### config.mk
export PLATFORM = ihp-sg13g2
export DESIGN_NAME = decode_feed_ctrl_flat
export DESIGN_NICKNAME = d
export VERILOG_FILES = /design/src/rtl/decode_feed_if.sv /design/src/rtl/decode_feed_ctrl.sv /design/src/flat_wrapper.sv
export SDC_FILE = /design/constraint.sdc
export NUM_CORES = 2
export LEC_CHECK = 0
export ABC_AREA = 1
export BUFFER_PORTS_ARGS = -buffer_cell sg13g2_buf_2
export CAP_MARGIN = 5
export CORE_ASPECT_RATIO = 1.4
export CORE_UTILIZATION = 45
export CTS_BUF_LIST = sg13g2_buf_4
export DETAILED_ROUTE_END_ITERATION = 8
export HOLD_SLACK_MARGIN = 0.02
export SLEW_MARGIN = 20
export SYNTH_ARGS = -nofsm -noshare
export SYNTH_HDL_FRONTEND = slang
export SYNTH_SLANG_ARGS = --single-unit
export TNS_END_PERCENT = 20
### constraint.sdc
create_clock -name clk -period 3.9 [get_ports clk]
set_input_delay 0.585 -clock clk [delete_from_list [all_inputs] [get_ports clk]]
set_output_delay 0.585 -clock clk [all_outputs]
set_load 0.01 [all_outputs]
### src/rtl/decode_feed_if.sv
// Signal bundle between fetch, the decode feed buffer, decode/rename and the ROB.
interface decode_feed_if #(
   parameter int FETCH_W = 2,
   parameter int DEPTH   = 8
);
   localparam int CNT_W = $clog2(DEPTH + 1);

   logic [FETCH_W-1:0]       fetch_valid;
   logic [FETCH_W-1:0][31:0] fetch_instr;
   logic [FETCH_W-1:0][31:0] fetch_pc;
   logic                     fetch_ready;
   logic                     decode_ready;
   logic                     flush_pipeline;
   logic                     rob_empty;
   logic [FETCH_W-1:0]       instr_valid;
   logic [FETCH_W-1:0][31:0] instr;
   logic [FETCH_W-1:0][31:0] pc;
   logic [CNT_W-1:0]         q_count;
   logic                     serial_stall;

   // Fetch unit, decoder and ROB status driving the buffer.
   modport master (
      output fetch_valid, fetch_instr, fetch_pc, decode_ready, flush_pipeline, rob_empty,
      input  fetch_ready, instr_valid, instr, pc, q_count, serial_stall
   );

   // The buffer itself.
   modport slave (
      input  fetch_valid, fetch_instr, fetch_pc, decode_ready, flush_pipeline, rob_empty,
      output fetch_ready, instr_valid, instr, pc, q_count, serial_stall
   );
endinterface

### src/rtl/decode_feed_ctrl.sv
// In-order instruction buffer between fetch and decode. Absorbs up to FETCH_W
// instructions per cycle into a circular queue, presents up to FETCH_W of the
// oldest entries to the decoder, and issues CAS/system instructions alone,
// only once the ROB has drained.
module decode_feed_ctrl #(
   parameter int FETCH_W  = 2,
   parameter int DEPTH    = 8,
   parameter int HOLD_MIN = 4
) (
   input  logic         clk,
   input  logic         reset,
   decode_feed_if.slave bus
);
   localparam int PTR_W = $clog2(DEPTH);
   localparam int CNT_W = $clog2(DEPTH + 1);
   localparam int HC_W  = $clog2(HOLD_MIN + 1);

   localparam logic [5:0] OP_CAS = 6'b010100;
   localparam logic [5:0] OP_SYS = 6'b111000;

   typedef enum logic [1:0] {
      ST_RUN,
      ST_DRAIN,
      ST_HOLD
   } state_t;

   state_t                        state_q, state_d;
   logic [HC_W-1:0]               hold_q, hold_d;
   logic [PTR_W-1:0]              head_q, tail_q;
   logic [CNT_W-1:0]              count_q;
   logic [31:0]                   mem_instr [DEPTH];
   logic [31:0]                   mem_pc    [DEPTH];

   logic                          push_en;
   logic                          pop_en;
   logic                          head_serial;
   logic                          slot_stop;
   logic [CNT_W-1:0]              push_num;
   logic [CNT_W-1:0]              pop_num;
   logic [FETCH_W-1:0]            slot_valid;
   logic [FETCH_W-1:0][PTR_W-1:0] slot_idx;

   // Instructions that must wait for an empty ROB and issue alone.
   function automatic logic is_serial(input logic [31:0] word);
      return (word[31:26] == OP_CAS) || (word[31:26] == OP_SYS);
   endfunction

   // Room for a whole fetch group, judged from registered occupancy only.
   assign bus.fetch_ready  = (CNT_W'(DEPTH) - count_q) >= CNT_W'(FETCH_W);
   assign push_en          = bus.fetch_ready && !bus.flush_pipeline;
   assign pop_en           = bus.decode_ready && !bus.flush_pipeline;
   assign bus.instr_valid  = slot_valid;
   assign bus.q_count      = count_q;
   assign bus.serial_stall = (state_q != ST_RUN);

   // Choose presented slots: oldest first, cut at any serialising entry.
   always_comb begin
      // NOTE: every variable gets a default before any branch so no latch is inferred.
      slot_valid  = '0;
      slot_stop   = 1'b0;
      head_serial = (count_q != '0) && is_serial(mem_instr[head_q]);
      for (int k = 0; k < FETCH_W; k++) begin
         slot_idx[k] = head_q + PTR_W'(k);
         if (!slot_stop && (CNT_W'(k) < count_q)) begin
            if (!is_serial(mem_instr[slot_idx[k]])) begin
               slot_valid[k] = 1'b1;
            end else begin
               // A serialising entry only issues from slot 0 once the ROB is empty.
               slot_valid[k] = (k == 0) && bus.rob_empty;
               slot_stop     = 1'b1;
            end
         end
      end
      if ((state_q != ST_RUN) || bus.flush_pipeline) begin
         slot_valid = '0;
      end
   end

   // Drive presented data, zeroed on invalid slots.
   always_comb begin
      for (int k = 0; k < FETCH_W; k++) begin
         bus.instr[k] = slot_valid[k] ? mem_instr[slot_idx[k]] : '0;
         bus.pc[k]    = slot_valid[k] ? mem_pc[slot_idx[k]]    : '0;
      end
   end

   // Count accepted fetch lanes and consumed decode slots.
   always_comb begin
      push_num = '0;
      pop_num  = '0;
      for (int i = 0; i < FETCH_W; i++) begin
         if (bus.fetch_valid[i]) push_num = push_num + CNT_W'(1);
         if (slot_valid[i])      pop_num  = pop_num + CNT_W'(1);
      end
      if (!push_en) push_num = '0;
      if (!pop_en)  pop_num  = '0;
   end

   // Queue pointers and occupancy; flush empties the queue.
   always_ff @(posedge clk or negedge reset) begin
      // NOTE: sequential state uses non-blocking assignments so every register samples pre-edge values.
      if (!reset) begin
         head_q  <= '0;
         tail_q  <= '0;
         count_q <= '0;
      end else if (bus.flush_pipeline) begin
         head_q  <= '0;
         tail_q  <= '0;
         count_q <= '0;
      end else begin
         head_q  <= head_q + PTR_W'(pop_num);
         tail_q  <= tail_q + PTR_W'(push_num);
         count_q <= count_q + push_num - pop_num;
      end
   end

   // Write accepted fetch lanes in lane order starting at the tail.
   always_ff @(posedge clk or negedge reset) begin
      if (!reset) begin
         // NOTE: the storage array is cleared on reset so a fresh buffer never shows stale words.
         for (int i = 0; i < DEPTH; i++) begin
            mem_instr[i] <= '0;
            mem_pc[i]    <= '0;
         end
      end else if (push_en) begin
         for (int i = 0; i < FETCH_W; i++) begin
            if (bus.fetch_valid[i]) begin
               mem_instr[tail_q + PTR_W'(i)] <= bus.fetch_instr[i];
               mem_pc[tail_q + PTR_W'(i)]    <= bus.fetch_pc[i];
            end
         end
      end
   end

   // Serialisation FSM state and post-issue hold counter.
   always_ff @(posedge clk or negedge reset) begin
      if (!reset) begin
         state_q <= ST_RUN;
         hold_q  <= '0;
      end else begin
         state_q <= state_d;
         hold_q  <= hold_d;
      end
   end

   // Next state: drain the ROB before a serialising head, hold after issuing it.
   always_comb begin
      state_d = state_q;
      hold_d  = hold_q;
      unique case (state_q)
         ST_RUN: begin
            if (head_serial) begin
               if (!bus.rob_empty) begin
                  state_d = ST_DRAIN;
               end else if (bus.decode_ready) begin
                  state_d = ST_HOLD;
                  hold_d  = HC_W'(HOLD_MIN);
               end
            end
         end
         ST_DRAIN: begin
            if (bus.rob_empty) state_d = ST_RUN;
         end
         ST_HOLD: begin
            if (hold_q != '0) begin
               hold_d = hold_q - HC_W'(1);
            end else if (bus.rob_empty) begin
               state_d = ST_RUN;
            end
         end
         default: begin
            state_d = ST_RUN;
            hold_d  = '0;
         end
      endcase
      if (bus.flush_pipeline) begin
         state_d = ST_RUN;
         hold_d  = '0;
      end
   end
endmodule
### src/flat_wrapper.sv
// flat-port wrapper written by rule: the top's interface ports become plain ports
module decode_feed_ctrl_flat 
#(
   parameter int FETCH_W  = 2,
   parameter int DEPTH    = 8,
   parameter int HOLD_MIN = 4
)
  (clk, reset, bus_fetch_valid, bus_fetch_instr, bus_fetch_pc, bus_decode_ready, bus_flush_pipeline, bus_rob_empty, bus_fetch_ready, bus_instr_valid, bus_instr, bus_pc, bus_q_count, bus_serial_stall);
  decode_feed_if #(.FETCH_W(FETCH_W), .DEPTH(DEPTH)) bus_i ();
  input  logic clk;
  input  logic reset;
  input wire logic [$bits(bus_i.fetch_valid)-1:0] bus_fetch_valid;
  input wire logic [$bits(bus_i.fetch_instr)-1:0] bus_fetch_instr;
  input wire logic [$bits(bus_i.fetch_pc)-1:0] bus_fetch_pc;
  input wire logic [$bits(bus_i.decode_ready)-1:0] bus_decode_ready;
  input wire logic [$bits(bus_i.flush_pipeline)-1:0] bus_flush_pipeline;
  input wire logic [$bits(bus_i.rob_empty)-1:0] bus_rob_empty;
  output wire logic [$bits(bus_i.fetch_ready)-1:0] bus_fetch_ready;
  output wire logic [$bits(bus_i.instr_valid)-1:0] bus_instr_valid;
  output wire logic [$bits(bus_i.instr)-1:0] bus_instr;
  output wire logic [$bits(bus_i.pc)-1:0] bus_pc;
  output wire logic [$bits(bus_i.q_count)-1:0] bus_q_count;
  output wire logic [$bits(bus_i.serial_stall)-1:0] bus_serial_stall;
  assign bus_i.fetch_valid = bus_fetch_valid;
  assign bus_i.fetch_instr = bus_fetch_instr;
  assign bus_i.fetch_pc = bus_fetch_pc;
  assign bus_i.decode_ready = bus_decode_ready;
  assign bus_i.flush_pipeline = bus_flush_pipeline;
  assign bus_i.rob_empty = bus_rob_empty;
  assign bus_fetch_ready = bus_i.fetch_ready;
  assign bus_instr_valid = bus_i.instr_valid;
  assign bus_instr = bus_i.instr;
  assign bus_pc = bus_i.pc;
  assign bus_q_count = bus_i.q_count;
  assign bus_serial_stall = bus_i.serial_stall;
  decode_feed_ctrl #(.FETCH_W(FETCH_W), .DEPTH(DEPTH), .HOLD_MIN(HOLD_MIN)) u_core (.clk(clk), .reset(reset), .bus(bus_i));
endmodule
==> impl_metrics.tcl <==
set metrics [dict create \
    run_status "finished, violations left" \
    failed_checks "max-fanout violations" \
    drt_pass1_iterations 7 \
    n_tap_cell 0 \
    yosys.cell_types.count 33 \
    syn_area_um2 59500 \
    setup_repair_after_global_routing_missed_its_margin "true" \
    layout-drive-gt1-share_pct 11.0 \
    floorplan_row_count 113 \
    power_leakage_nw 4400 \
    dieHeight_um 465 \
    drtIter0Drc 2603 \
    cts.path.max_buffers 3 \
    placed_cells_incl_taps 4339 \
    crit_path_end "bus_pc[15]" \
    worst_ep_arrival_time_ns 2.99 \
    io_pins 271 \
    final_antenna_net_count 0 \
    grt_usage_pct 13.2 \
    dieArea_um2 159000 \
    clockRootBuffer "sg13g2_buf_4" \
    number_of_global_route_vias_before_repair 30514 \
    worst_skew_pair_later_pin_latency_ns 0.54 \
    mean_area_per_synthesized_cell_um2 15.2 \
    r2r_end "u_core.bus.q_count[3]" \
    portion_of_synthesized_cell_area_occupied_by_the_leading_cell_type_pct 43.4 \
    slew_headroom_pct 69.6 \
    critical_hold_path_startpoint "bus_flush_pipeline" \
    antenna_fix_cells 0 \
    timing.final.hold_violations 0 \
    setup_tns_ns 0 \
    post_layout_nonfiller_instances 4515 \
    route.layer.metal2.wl_mm 78.6 \
    grt_antenna_before_repair 0 \
    timing_worst_setup_path_type "flip-flop to primary output" \
    port-buffer-count 270 \
    route.detailed.wl_per_inst_um 36.6 \
    synth_sequential_area_ratio_pct 43.4 \
    number_of_standard_cells_after_synthesis 3912 \
    drv_fanout 1 \
    layout_stage_area_growth_over_the_synthesis_result_pct 9.23 \
    hp-class "input pin to flip-flop" \
    total_power_mw 19.2 \
    source_of_the_worst_register_to_register_timing_path "u_core.head_q[1]" \
    peakVddDrop_v 0.00754 \
    final.period_utilization_pct 91.7 \
    crit_path_end_kind "primary output" \
    worst_pin_slew_ns 0.763 \
    route.detailed.drc 0 \
    synthesis.nets 4047 \
    startpoint_type "flip-flop" \
    number_of_nets_in_the_layout 4590 \
    worst_reg2reg_setup_slack_ns 1.00 \
    detail_route.wirelength_mm 165 \
    chipWidth_um 342 \
    holdWs_ns 0.243 \
    period_minus_slack_ns 3.58 \
    ctsHoldBuffers 0 \
    vias_per_cell 7.12 \
    clkSlewWorstSetupHoldPaths_ns 0.05 \
    r2r.worst_path.cells 26 \
    grt_start_max_net_pins 17 \
    cp_data_required_time_ns 3.31 \
    design.core.area_um2 131000 \
    cp-startpoint "u_core.head_q[1]" \
    report.final.slew_viol_count 0 \
    tritoncts_num_sinks 527 \
    grt_first_pass_wirelength_mm 241 \
    yosysMostFrequentCell "sg13g2_a21oi_1" \
    num_vias 32154 \
    synth_ff_type "sg13g2_dfrbpq_1" \
    routed-wl-metal3_mm 75.7 \
    hpwl_mm 127 \
    worstPathMaxFanout 8 \
    maximum_capacitance_violations 0 \
    post_synth_main_area_contributors "sg13g2_dfrbpq_1, sg13g2_mux2_1, sg13g2_a21oi_1" \
    filler_cell_count 7744 \
    clock_tree.htree_level_count 4 \
    grt.overflow.total 0 \
    synth_top_area_cell "sg13g2_dfrbpq_1" \
    utilization_pct 49.6 \
    ys_top_cells_by_count "sg13g2_a21oi_1, sg13g2_nor2_1, sg13g2_dfrbpq_1" \
    place.gp.congestion 0.515 \
    fmax_ghz 0.280 \
    timing.final.setup_violations 0 \
    cts_tree "built" \
    starting_density_of_the_core_pct 45.4 \
    worst_clock_skew_ns 0.0164 \
    number_of_buffers_added_by_the_clock_tree_synthesis_step 110 \
    ys_seq_elements 527 \
    power_density_nw_per_um2 295 \
    synthesis.yosys.warnings 1 \
    dr_wl_metal4_mm 10.5 \
]
-- repair_timing --
action,in CTS,in global routing
endpoints found under the setup margin,0,95
setup buffers,0,4
gates resized for setup,0,17
hold endpoints to repair,0,0
-- placed cells by master, fill, tap and decap left out, types with 3 or more instances in the layout --
master and count:
sg13g2_nand2b_1 11, sg13g2_inv_1 190, sg13g2_a21oi_1 628, sg13g2_nand2_1 329, sg13g2_a21o_1 8, sg13g2_buf_2 307
sg13g2_xnor2_1 3, sg13g2_and3_1 27, sg13g2_nor2_2 12, sg13g2_nand2_2 20, sg13g2_inv_4 7, sg13g2_buf_8 3
sg13g2_buf_1 535, sg13g2_a22oi_1 274, sg13g2_nor2b_1 6, sg13g2_buf_4 119, sg13g2_nor2b_2 3, sg13g2_nor3_1 16
sg13g2_nor3_2 3, sg13g2_and2_1 14, sg13g2_mux2_1 452, sg13g2_inv_2 20, sg13g2_nand4_1 41, sg13g2_a221oi_1 140
sg13g2_nor2_1 621, sg13g2_o21ai_1 121, sg13g2_dfrbpq_1 527, sg13g2_nand3_1 74
-- layer usage --
metal   share of wire [%]  vias to the layer above  GRT usage, %
Metal1                  -                    15339             -
Metal2                 48                    15387          31.3
Metal3                 46                     1409          21.6
Metal4                6.4                       19         0.704
Metal5              0.096                        -             0
-- final cells by class --
type	instances	area, um2	share of cell area (%)
clock buffer	113	1640	2.52
timing repair buffer	851	6830	10.5
sequential	527	25800	39.7
clock inverter	59	372	0.572
inverter	159	902	1.39
multi-input combinational	2806	29400	45.3
-- metrics by stage --
step                worst slack [ns]  area [um2]
floorplan                       1.76       59500
CTS                           0.0396       64900
global route                -0.00487       65000
finish                         0.323       65000
global placement               0.769       62900
detailed placement             0.680       62900
-- power by group --
part	switching, mW	internal [mW]	total (mW)
Clock	1.45	1.12	2.57
Sequential	1.11	10.1	11.2
Combinational	2.98	2.42	5.39
Total	5.53	13.6	19.2
-- worst max-delay path, stage by stage, from the launching register on --
cell and delay, ns:
sg13g2_dfrbpq_1 0.22, sg13g2_buf_1 0.17, sg13g2_nor2_2 0.14, sg13g2_buf_2 0.18, sg13g2_buf_1 0.17, sg13g2_buf_1 0.17, sg13g2_buf_1 0.21, sg13g2_buf_2 0.18
sg13g2_buf_1 0.15, sg13g2_buf_1 0.20, sg13g2_buf_1 0.20, sg13g2_a221oi_1 0.11, sg13g2_a221oi_1 0.20, sg13g2_buf_2 0.13
-- kinds of logic (layout without fill, tap and decap cells) --
logic type	after synthesis	count (layout)	share of synthesized area (%)
compound gates	1172	1172	20.0
xor+xnor	3	3	0.0732
buf+inv	579	1182	7.16
flops	527	527	43.4
mux	452	452	13.8
simple gates	1179	1179	15.5
-- flip-flops by register name (all words and copies together), names as in the netlist --
name / flops
u_core.bus.q_count: 4
u_core.head_q: 3
u_core.hold_q: 3
u_core.mem_instr: 256
u_core.mem_pc: 256
u_core.state_q: 2
u_core.tail_q: 3
-- worst min-delay path by stage --
stage / end / slack [ns] / cells past startpoint
after floorplan: u_core.hold_q[2] / 0.28 / 2
after global placement: u_core.hold_q[2] / 0.29 / 2
after detailed placement: u_core.mem_pc[184] / 0.31 / 2
after CTS: u_core.head_q[0] / 0.19 / 2
after global routing: u_core.head_q[0] / 0.13 / 2
final: u_core.tail_q[0] / 0.24 / 2
Note: power is estimated with default switching activity, not from simulation.
